==> config.mk <==
export PLATFORM = asap7
export DESIGN_NAME = usb_ls_rx
export DESIGN_NICKNAME = d
export VERILOG_FILES = /design/src/rtl/pkg_usb.sv /design/src/rtl/usb_ls_dpll.sv /design/src/rtl/usb_ls_rx.sv
export SDC_FILE = /design/constraint.sdc
export NUM_CORES = 1
export LEC_CHECK = 0
export ABC_AREA = 1
export BUFFER_PORTS_ARGS = -buffer_cell BUFx2_ASAP7_75t_R
export CAP_MARGIN = 30
export CELL_PAD_IN_SITES_DETAIL_PLACEMENT = 0
export CELL_PAD_IN_SITES_GLOBAL_PLACEMENT = 1
export CORE_MARGIN = 1
export CORE_UTILIZATION = 28
export CORNER = TC
export DETAILED_ROUTE_END_ITERATION = 7
export PLACE_DENSITY = 0.56
export SYNTH_ARGS = -nofsm -noshare
export SYNTH_HDL_FRONTEND = slang
export SYNTH_SLANG_ARGS = --single-unit
==> constraint.sdc <==
# times in ps, capacitances in fF
create_clock -name clk -period 539 [get_ports clk]
set_input_delay 26.95 -clock clk [delete_from_list [all_inputs] [get_ports clk]]
set_output_delay 26.95 -clock clk [all_outputs]
set_load 1 [all_outputs]
==> src/rtl/pkg_usb.sv <==
// rtl/pkg_usb.sv - shared types and constants for the low-speed USB receiver
package pkg_usb;

    typedef enum logic [1:0] {
        LS_SE0 = 2'b00,
        LS_J   = 2'b01,
        LS_K   = 2'b10,
        LS_SE1 = 2'b11
    } line_state_t;

    typedef enum logic [2:0] {
        IDLE,
        SYNC,
        DATA,
        EOP,
        ERR
    } rx_state_t;

    localparam logic [2:0] SYNC_MIN_ZEROS = 3'd5;
    localparam logic [2:0] STUFF_RUN      = 3'd6;

endpackage

==> src/rtl/usb_ls_dpll.sv <==
// rtl/usb_ls_dpll.sv - pad synchronizer, line state register and bit-centre sampling DPLL
module usb_ls_dpll
    import pkg_usb::*;
#(
    parameter int CLKS_PER_BIT = 8,
    parameter int SYNC_STAGES  = 2
) (
    input  logic        clk,
    input  logic        reset,
    input  logic        i_dp,
    input  logic        i_dm,
    output line_state_t o_line_state,
    output logic        o_sample,
    output line_state_t o_sampled
);

    localparam int              PW      = $clog2(CLKS_PER_BIT);
    localparam logic [PW-1:0]   PH_HALF = PW'(CLKS_PER_BIT / 2);
    localparam logic [PW-1:0]   PH_LAST = PW'(CLKS_PER_BIT - 1);

    logic [SYNC_STAGES-1:0] r_dp_sync;
    logic [SYNC_STAGES-1:0] r_dm_sync;
    line_state_t            r_line_state;
    line_state_t            r_prev_ls;
    line_state_t            r_sampled;
    logic [PW-1:0]          r_phase;
    logic                   r_sample;
    logic [PW-1:0]          w_phase;

    // Any line transition re-centres the phase so the strobe lands mid-bit.
    assign w_phase = (r_line_state != r_prev_ls) ? '0 : r_phase;

    // Synchronize the raw pads (idle J) and register the decoded line state.
    always_ff @(posedge clk) begin
        if (reset) begin
            r_dp_sync    <= '0;
            r_dm_sync    <= '1;
            r_line_state <= LS_J;
            r_prev_ls    <= LS_J;
        end else begin
            r_dp_sync    <= {r_dp_sync[SYNC_STAGES-2:0], i_dp};
            r_dm_sync    <= {r_dm_sync[SYNC_STAGES-2:0], i_dm};
            r_line_state <= line_state_t'({r_dp_sync[SYNC_STAGES-1], r_dm_sync[SYNC_STAGES-1]});
            r_prev_ls    <= r_line_state;
        end
    end

    // Free-running phase counter and registered mid-bit sample of the line.
    always_ff @(posedge clk) begin
        if (reset) begin
            r_phase   <= '0;
            r_sample  <= 1'b0;
            r_sampled <= LS_J;
        end else begin
            r_phase  <= (w_phase == PH_LAST) ? '0 : w_phase + PW'(1);
            r_sample <= (w_phase == PH_HALF);
            if (w_phase == PH_HALF) begin
                r_sampled <= r_line_state;
            end
        end
    end

    assign o_line_state = r_line_state;
    assign o_sample     = r_sample;
    assign o_sampled    = r_sampled;

endmodule

==> src/rtl/usb_ls_rx.sv <==
// rtl/usb_ls_rx.sv - low-speed USB receive front-end (optional bus-reset detect: USB_RX_BUS_RESET_EN)
module usb_ls_rx
    import pkg_usb::*;
#(
    parameter int CLKS_PER_BIT   = 8,
    parameter int SYNC_STAGES    = 2,
    parameter int BUS_RESET_CLKS = 30
) (
    input  logic        clk,
    input  logic        reset,
    input  logic        usb_dp,
    input  logic        usb_dm,
    output line_state_t line_state,
    output logic        rx_active,
    output logic        rx_sop,
    output logic [7:0]  rx_data,
    output logic        rx_valid,
    output logic        rx_eop,
    output logic        rx_err,
    output logic        bus_reset
);

    localparam int BRW = $clog2(BUS_RESET_CLKS + 1);

    line_state_t w_line_state;
    line_state_t w_sampled;
    logic        w_strobe;
    logic        w_bit;
    logic        w_bus_reset;
    logic [BRW-1:0] w_se0_cnt;

    rx_state_t   r_state, w_state_next;
    line_state_t r_prev_sampled;
    logic [2:0]  r_zeros, w_zeros_next;
    logic [2:0]  r_ones, w_ones_next;
    logic [2:0]  r_bitcnt, w_bitcnt_next;
    logic [7:0]  r_shift, w_shift_next;
    logic [7:0]  r_data, w_data_next;
    logic        r_se0_seen, w_se0_seen_next;
    logic        r_sop, r_valid, r_eop, r_err, r_active;
    logic        w_sop, w_valid, w_eop, w_err;

    usb_ls_dpll #(
        .CLKS_PER_BIT (CLKS_PER_BIT),
        .SYNC_STAGES  (SYNC_STAGES)
    ) u_dpll (
        .clk          (clk),
        .reset        (reset),
        .i_dp         (usb_dp),
        .i_dm         (usb_dm),
        .o_line_state (w_line_state),
        .o_sample     (w_strobe),
        .o_sampled    (w_sampled)
    );

    // NRZI: no change between samples is a 1.
    assign w_bit = (w_sampled == r_prev_sampled);

`ifdef USB_RX_BUS_RESET_EN
    logic [BRW-1:0] r_se0_cnt;

    // Saturating count of consecutive SE0 cycles on the line.
    always_ff @(posedge clk) begin
        if (reset || (w_line_state != LS_SE0)) begin
            r_se0_cnt <= '0;
        end else if (r_se0_cnt != BRW'(BUS_RESET_CLKS)) begin
            r_se0_cnt <= r_se0_cnt + BRW'(1);
        end
    end

    assign w_se0_cnt = r_se0_cnt;
`else
    assign w_se0_cnt = '0;
`endif

    assign w_bus_reset = (w_se0_cnt >= BRW'(BUS_RESET_CLKS));

    // Receive FSM state register.
    always_ff @(posedge clk) begin
        if (reset) begin
            r_state <= IDLE;
        end else begin
            r_state <= w_state_next;
        end
    end

    // Next state, unstuffing/shift datapath and event pulses, evaluated on each bit strobe.
    always_comb begin
        w_state_next    = r_state;
        w_zeros_next    = r_zeros;
        w_ones_next     = r_ones;
        w_bitcnt_next   = r_bitcnt;
        w_shift_next    = r_shift;
        w_data_next     = r_data;
        w_se0_seen_next = r_se0_seen;
        w_sop           = 1'b0;
        w_valid         = 1'b0;
        w_eop           = 1'b0;
        w_err           = 1'b0;
        if (w_bus_reset) begin
            w_state_next = IDLE;
        end else if (w_strobe) begin
            case (r_state)
                IDLE: begin
                    if (w_sampled == LS_K) begin
                        w_state_next = SYNC;
                        w_zeros_next = 3'd1;
                    end
                end
                SYNC: begin
                    if (w_sampled == LS_SE0 || w_sampled == LS_SE1) begin
                        w_state_next = IDLE;
                    end else if (!w_bit) begin
                        if (r_zeros != 3'd7) w_zeros_next = r_zeros + 3'd1;
                    end else if (r_zeros >= SYNC_MIN_ZEROS) begin
                        w_state_next  = DATA;
                        w_sop         = 1'b1;
                        w_ones_next   = 3'd0;
                        w_bitcnt_next = 3'd0;
                        w_shift_next  = 8'h00;
                    end else begin
                        w_state_next = IDLE;
                    end
                end
                DATA: begin
                    if (w_sampled == LS_SE0) begin
                        w_state_next = EOP;
                    end else if (w_sampled == LS_SE1 || (r_ones == STUFF_RUN && w_bit)) begin
                        w_state_next    = ERR;
                        w_err           = 1'b1;
                        w_se0_seen_next = 1'b0;
                    end else if (r_ones == STUFF_RUN) begin
                        w_ones_next = 3'd0;
                    end else begin
                        w_shift_next  = {w_bit, r_shift[7:1]};
                        w_ones_next   = w_bit ? r_ones + 3'd1 : 3'd0;
                        w_bitcnt_next = r_bitcnt + 3'd1;
                        if (r_bitcnt == 3'd7) begin
                            w_data_next = {w_bit, r_shift[7:1]};
                            w_valid     = 1'b1;
                        end
                    end
                end
                EOP: begin
                    if (w_sampled == LS_J) begin
                        w_state_next = IDLE;
                        w_eop        = (r_bitcnt <= 3'd1);
                        w_err        = (r_bitcnt > 3'd1);
                    end else if (w_sampled != LS_SE0) begin
                        w_state_next    = ERR;
                        w_err           = 1'b1;
                        w_se0_seen_next = 1'b0;
                    end
                end
                ERR: begin
                    if (w_sampled == LS_SE0) begin
                        w_se0_seen_next = 1'b1;
                    end else if (w_sampled == LS_J && r_se0_seen) begin
                        w_state_next = IDLE;
                    end
                end
                default: w_state_next = IDLE;
            endcase
        end
    end

    // Datapath registers and one-cycle output pulses.
    always_ff @(posedge clk) begin
        if (reset) begin
            r_prev_sampled <= LS_J;
            r_zeros        <= 3'd0;
            r_ones         <= 3'd0;
            r_bitcnt       <= 3'd0;
            r_shift        <= 8'h00;
            r_data         <= 8'h00;
            r_se0_seen     <= 1'b0;
            r_sop          <= 1'b0;
            r_valid        <= 1'b0;
            r_eop          <= 1'b0;
            r_err          <= 1'b0;
            r_active       <= 1'b0;
        end else begin
            if (w_strobe) r_prev_sampled <= w_sampled;
            r_zeros    <= w_zeros_next;
            r_ones     <= w_ones_next;
            r_bitcnt   <= w_bitcnt_next;
            r_shift    <= w_shift_next;
            r_data     <= w_data_next;
            r_se0_seen <= w_se0_seen_next;
            r_sop      <= w_sop;
            r_valid    <= w_valid;
            r_eop      <= w_eop;
            r_err      <= w_err;
            r_active   <= (w_state_next == DATA) || (w_state_next == EOP);
        end
    end

    assign line_state = w_line_state;
    assign rx_active  = r_active;
    assign rx_sop     = r_sop;
    assign rx_data    = r_data;
    assign rx_valid   = r_valid;
    assign rx_eop     = r_eop;
    assign rx_err     = r_err;
    assign bus_reset  = w_bus_reset;

endmodule

==> results of run 1 <==
worst paths after layout:
kind	slack, ps	endpoint	from
worst max register to register	198	r_bitcnt[1]$_SDFFE_PP0P_	r_state[1]$_SDFF_PP0_
worst min-delay path	18	u_dpll.r_dp_sync[0]$_SDFF_PP0_	usb_dp
worst min register to register	42	u_dpll.o_line_state[0]$_SDFF_PP1_	u_dpll.r_dm_sync[1]$_SDFF_PP1_
worst max-delay path	198	r_bitcnt[1]$_SDFFE_PP0P_	r_state[1]$_SDFF_PP0_
metal layers:
layer,track usage,routed length (um),up-vias
M4,0.01539,31,16
M1,-,-,1023
M3,0.08663,326,56
M6,0,0,0
M5,0.01156,14,0
M2,0.1015,302,1296
M7,0,0,-
cell families after synthesis:
kind of cell    share of synthesized area
compound gates                     0.1994
xor+xnor                          0.03716
buf+inv                           0.09971
flops                              0.3606
other cells                      0.001104
simple gates                       0.3021
area by class of cell:
| class | count | area, um^2 | area share |
|---|---|---|---|
| Tap cell | 86 | 2.508 | 0.05817 |
| Clock buffer | 7 | 1.064 | 0.02469 |
| Inverter | 48 | 2.187 | 0.05073 |
| Tie cell | 1 | 0.04374 | 0.001015 |
| Timing Repair Buffer | 22 | 1.604 | 0.03720 |
| Clock inverter | 1 | 0.07290 | 0.001691 |
| Sequential cell | 49 | 14.29 | 0.3314 |
| Multi-Input combinational cell | 199 | 21.35 | 0.4951 |
through the flow:
stage / power [W] / hold slack (ps) / instances / instance area (um^2) / util
detailed placement: 0.0001266 / 46.19 / 401 / 41.68 / 0.3036
CTS: 0.0002004 / 2.584 / 412 / 43.04 / 0.3135
finish: 0.0001987 / 18.24 / 413 / 43.11 / 0.3140
floorplan: 0.0001262 / 33.99 / 311 / 39.63 / -
global placement: 0.0001266 / 45.97 / 401 / 41.68 / 0.3036
global route: 0.0002044 / 14.57 / 413 / 43.11 / 0.3140
cells in the final DEF, fill, tap and decap left out, types with 2 or more instances in the layout:
cell	synthesis	layout
NAND3x1	13	13
NOR2x2	5	5
OAI21x1	19	19
XOR2x2	5	5
INVx1	44	44
XNOR2x2	2	2
OA211x2	2	2
INVx2	2	2
OA21x2	4	4
NAND2x1	16	16
XNOR2x1	2	2
NOR2x1	33	33
BUFx2	5	22
DFFHQNx1	49	49
AND5x1	4	4
BUFx4	0	5
INVx3	2	3
NAND2x2	5	5
AOI21x1	24	24
OR3x1	9	9
AND2x2	15	15
AND3x1	11	11
NOR3x1	2	2
AO21x1	24	24
registers in the layout (all words and copies together) (netlist names), 3 cells and up:
signal	cells
r_bitcnt	3
r_ones	3
r_shift	7
r_state	3
r_zeros	3
rx_data	8
u_dpll.r_phase	3
power by group:
part | internal, W | leakage (nW) | total, W | switching [W]
sequential | 0.000109 | 10.7 | 0.000110 | 0.00000174
combinational | 0.00000446 | 25.9 | 0.0000120 | 0.00000747
clock | 0.0000395 | 1.53 | 0.0000764 | 0.0000369
total | 0.000152 | 38.2 | 0.000199 | 0.0000461
what timing repair did:
| item | CTS | global route |
|---|---|---|
| endpoints found under the setup margin | 0 | 0 |
| hold buffers | 3 | 1 |
| hold endpoints to repair | 2 | 1 |
worst min-delay path, delay by kind of cell:
family        cells  cell delay, ps
buf+inv           3              49
simple gates      1              18
==> results.py, run 1 <==
metrics = {
    "route": {
        "drtPass1Iterations": 2,
        "totalWireLength_um": 675,
        "vias": 2391,
        "drt-initial-drc-count": 49,
        "wl_per_cell_um": 1.634,
        "drc": 0,
        "antenna_left": 0,
        "drt-vias-per-instance": 5.789,
    },
    "floorplan": {
        "die_h_um": 13.90,
        "dieArea_um2": 193.1,
        "die_w_um": 13.90,
        "start_util": 0.2886,
        "core_area_um2": 137.3,
        "ios": 20,
        "rows": 43,
    },
    "timing": {
        "fin_crit_ps": 340.6,
        "fmax_mhz": 2936,
        "final-setup-viol-count": 0,
        "hold_viol": 0,
        "skew_ps": 3.956,
        "final.setup.tns_ps": 0,
        "worst_pin_slew_ps": 194.4,
        "slew_violations": 0,
        "rsz0062_at_grt": "no",
        "finalCritPeriodShare": 0.6320,
        "fin_ws_ps": 198.4,
        "max_slew_margin": 0.3926,
    },
    "finish": {
        "drive_gt1_frac": 0.2232,
        "fillers": 664,
        "nNetsFinal": 330,
        "antennaDiodeCount": 0,
        "areaGrowthSynthToFinish_pct": 8.795,
    },
    "flow_run": {
        "cap_viol_max_count": 0,
    },
    "worst_setup_path": {
        "reg2reg_depth": 8,
        "cp.depth": 8,
        "crit_arrival_ps": 386,
        "critPathBufInv": 0,
        "cp.required_ps": 585,
        "crit_path_max_fanout": 13,
        "start_kind": "flop",
        "crit_type": "reg -> reg",
        "path_cells": "NOR2x2, NAND2x2, NOR2x1, OAI21x1, NOR2x2, NAND2x2, OAI21x1, AOI21x1",
        "worst_setup_path_end_kind": "flop",
        "slowest_stage": "DFFHQNx1",
        "critical-path-top-delay-family": "simple AND/OR/NAND/NOR gates",
        "cpPeakStageDelay_ps": 92,
    },
    "synthesis": {
        "syn_avg_cell_area_um2": 0.1274,
        "synth_area_leader_cell": "DFFHQNx1",
        "synth-main-ff-cell": "DFFHQNx1",
        "ys_types": 32,
        "async_flop_share": 0,
        "yosys-top-cells-count": "DFFHQNx1 (49), INVx1 (44), NOR2x1 (33)",
        "synthTopCellsByArea": "DFFHQNx1 (36%), NOR2x1 (7.3%), AOI21x1 (7.1%)",
        "ys_ff_latch": 49,
        "post-synth-top-area-fraction": 0.3606,
        "synthesis.nets": 315,
        "syn_inst": 311,
        "yosysSeqAreaShare": 0.3606,
        "syn-cell-area_um2": 39.63,
        "yosysMostFrequentCell": "DFFHQNx1",
        "yosys_warnings": 1,
    },
    "global_routing": {
        "first_global_vias": 2242,
        "grt_overflow": 0,
        "grt_first_pass_wirelength_um": 1097,
        "grt_usage": 0.04413,
        "grt_max_degree": 25,
    },
    "place": {
        "place_ws_ps": 200.6,
        "hpwl_um": 481.3,
        "gp_congestion": 0.5176,
        "port_buffers": 18,
    },
    "min_path": {
        "holdPathStages": 4,
        "hold_class": "in -> reg",
    },
    "cts": {
        "clkTransAtPathRegs_ps": 29,
        "clock-sinks": 49,
        "clockRootBuffer": "BUFx4",
        "cts_buffers": 5,
        "post_cts.repair.setup_buffers": 0,
        "tritoncts": "built",
        "clock_latency_ps": 59,
        "clockBufferDepth": 2,
        "h-tree-depth": 2,
        "ctsResizeCount": 0,
    },
    "pwr": {
        "vdd_drop_max_uv": 1623,
        "power.leakage_nw": 38.20,
        "p_per_area_nw_per_um2": 4608,
    },
    "run_status": {
        "status": "finished clean",
    },
}
Note: power is estimated with default switching activity, not from simulation.
==> run 2: changes to the inputs <==
--- a/config.mk
+++ b/config.mk
@@ -5,7 +5,7 @@
 export SDC_FILE = /design/constraint.sdc
 export NUM_CORES = 1
 export LEC_CHECK = 0
-export ABC_AREA = 1
+export ABC_AREA = 0
 export BUFFER_PORTS_ARGS = -buffer_cell BUFx2_ASAP7_75t_R
 export CAP_MARGIN = 30
 export CELL_PAD_IN_SITES_DETAIL_PLACEMENT = 0
@@ -14,7 +14,7 @@
 export CORE_UTILIZATION = 28
 export CORNER = TC
 export DETAILED_ROUTE_END_ITERATION = 7
-export PLACE_DENSITY = 0.56
+export PLACE_DENSITY = 0.58
 export SYNTH_ARGS = -nofsm -noshare
 export SYNTH_HDL_FRONTEND = slang
 export SYNTH_SLANG_ARGS = --single-unit
==> constraint.sdc (replaced) <==
# times in ps, capacitances in fF
create_clock -name clk -period 280 [get_ports clk]
set_input_delay 14 -clock clk [delete_from_list [all_inputs] [get_ports clk]]
set_output_delay 14 -clock clk [all_outputs]
set_load 1 [all_outputs]
==> results.py, run 2 <==
metrics = {
    "place": {
        "hpwl_um": 498,
        "gp_congestion": 0.5528,
        "place_ws_ps": 0.2114,
        "port_buffers": 18,
    },
    "cts": {
        "clockRootBuffer": "BUFx4",
        "tritoncts": "built",
        "clock_latency_ps": 59,
        "cts_buffers": 5,
        "h-tree-depth": 2,
        "clock-sinks": 49,
        "clkTransAtPathRegs_ps": 28,
        "clockBufferDepth": 2,
    },
    "route": {
        "drt-vias-per-instance": 5.976,
        "totalWireLength_um": 684,
        "route.m3.wl_um": 318,
        "route.m4.wl_um": 47,
        "drt-initial-drc-count": 32,
        "drtPass1Iterations": 4,
        "drc": 0,
        "wl_m2_um": 306,
        "wl_per_cell_um": 1.648,
        "antenna_left": 0,
        "vias": 2480,
    },
    "synthesis": {
        "post-synth-top-area-fraction": 0.3849,
        "yosys_warnings": 1,
        "ys_types": 35,
        "synth_compound_area_frac": 0.1972,
        "yosysMostFrequentCell": "DFFHQNx1",
        "synth_comb_area_leader": "simple AND/OR/NAND/NOR gates",
        "synthTopCellsByArea": "DFFHQNx1 (38%), NAND2x1 (7.1%), NOR2x1 (5.7%)",
        "synth-xor-area-share": 0.03888,
        "syn_avg_cell_area_um2": 0.1293,
        "async_flop_share": 0,
        "synth-main-ff-cell": "DFFHQNx1",
        "yosys-top-cells-count": "DFFHQNx1 (49), NAND2x1 (30), INVx1 (28)",
        "ys_ff_latch": 49,
        "synthesis.nets": 291,
        "syn-cell-area_um2": 37.12,
        "yosysSeqAreaShare": 0.3849,
        "yosys.area_share.simple": 0.2981,
        "yosys.area_share.adder": 0,
        "syn_inst": 287,
        "synth_area_leader_cell": "DFFHQNx1",
    },
    "timing": {
        "final-setup-viol-count": 0,
        "slew_violations": 0,
        "max_slew_margin": 0.5899,
        "finalCritPeriodShare": 0.9943,
        "hold_viol": 0,
        "fin_ws_ps": 1.608,
        "fmax_mhz": 3592,
        "skew_ps": 3.776,
        "fin_crit_ps": 278.4,
        "worst_pin_slew_ps": 131.2,
        "final.setup.tns_ps": 0,
        "rsz0062_at_grt": "yes",
    },
    "worst_setup_path": {
        "crit_arrival_ps": 335,
        "regToRegSetupSlack_ps": 2,
        "start_kind": "flop",
        "cp.required_ps": 337,
        "worst_setup_path_end_kind": "flop",
        "crit_type": "reg -> reg",
        "crit_path_max_fanout": 5,
    },
    "floorplan": {
        "die_w_um": 13.51,
        "start_util": 0.2859,
        "ios": 20,
        "dieArea_um2": 182.6,
        "core_area_um2": 129.8,
        "rows": 42,
        "die_h_um": 13.51,
    },
    "global_routing": {
        "m2_usage": 0.1159,
        "gr-max-usage-layer": "M2",
        "grt_overflow": 0,
        "first_global_vias": 2313,
        "grt_max_degree": 21,
        "grt_usage": 0.04835,
        "grt_use_m4": 0.01788,
        "grt_use_m3": 0.09079,
        "grt_first_pass_wirelength_um": 1121,
    },
    "pwr": {
        "p_per_area_nw_per_um2": 8045,
        "vdd_drop_max_uv": 2096,
        "power.leakage_nw": 44.45,
    },
    "finish": {
        "largest_reg_flops": 8,
        "nNetsFinal": 334,
        "final_util": 0.3393,
        "drive_gt1_frac": 0.3807,
        "layout_common_cells": "DFFHQNx1 (49), NAND2x1 (30), INVx1 (28)",
        "antennaDiodeCount": 0,
        "areaGrowthSynthToFinish_pct": 18.66,
        "final_common_cell": "DFFHQNx1",
        "fillers": 632,
    },
    "flow_run": {
        "cap_viol_max_count": 0,
    },
    "min_path": {
        "hold_class": "in -> reg",
    },
    "run_status": {
        "status": "finished clean",
    },
}
[run 2: cell types whose count changed in the layout (fill, tap and decap cells not counted), sizes merged, moves of 9 or more]
cell   change
AOI21     -20
BUF       +32
INV       -18
NAND2      +9
NAND3     -13
NOR2      -14
OA211     +15
OAI21     -16
[run 2: metrics by stage]
stage,cells,hold slack [ps],total power (W),instance area (um^2)
after floorplan,287,20.05,0.0002378,37.12
after global placement,395,36.86,0.0002421,41.63
after detailed placement,395,37.12,0.0002421,41.63
after CTS,409,2.412,0.0003576,42.94
after global routing,415,0.6165,0.0003658,44.05
final,415,4.027,0.0003544,44.05
[run 2: report_power, final]
group	internal (W)	switching, W
Clock	0.0000504	0.0000689
Sequential	0.000209	0.00000268
Combinational	0.0000116	0.0000118
[run 2: logic make-up after synthesis]
kind of cell / count (synthesis)
AOI/OAI and AO/OA: 61
xor gates and xnor gates: 9
buffers and inverters: 48
DFF: 49
other: 1
and+or+nand+nor: 119
[run 2: metal layers]
layer,share of wire,up-vias
M7,0,-
M6,0,0
M5,0.016,0
M4,0.069,13
M3,0.46,87
M2,0.45,1316
M1,-,1064
[run 2: layout make-up]
cell class	count	area, um^2	share of cell area
Clock inverter	2	0.1458	0.003310
Sequential cell	49	14.29	0.3244
Tie cell	1	0.04374	0.0009930
Multi-Input combinational cell	189	20.19	0.4585
Clock buffer	6	0.7144	0.01622
Inverter	29	1.283	0.02913
Tap cell	84	2.449	0.05561
Timing Repair Buffer	55	4.928	0.1119
[run 2: repair_timing]
action | 4_1_cts | 5_1_grt
endpoints found under the hold margin | 6 | 0
setup buffers | 0 | 6
setup endpoints to repair | 2 | 18
pin swaps | 0 | 9
gates cloned | 0 | 0
hold buffers | 6 | 0
resized for setup | 1 | 4
[run 2: path summary, 6_finish.rpt]
path / from / endpoint / cells after the start
hold reg to reg: u_dpll.r_dm_sync[1]$_SDFF_PP1_ / u_dpll.o_line_state[0]$_SDFF_PP1_ / 1
hold / removal: usb_dp / u_dpll.r_dp_sync[0]$_SDFF_PP0_ / 4
setup reg to reg: u_dpll.o_sampled[0]$_SDFFE_PP1P_ / r_ones[1]$_SDFFE_PP0P_ / 6
setup / recovery: u_dpll.o_sampled[0]$_SDFFE_PP1P_ / r_ones[1]$_SDFFE_PP0P_ / 6
[run 2: worst max-delay path, stage by stage, from the launching register on]
cell      delay [ps]
DFFHQNx1          69
XOR2x2            35
OR3x2             35
BUFx3             21
AO221x2           42
OR4x1             37
OA211x2           36
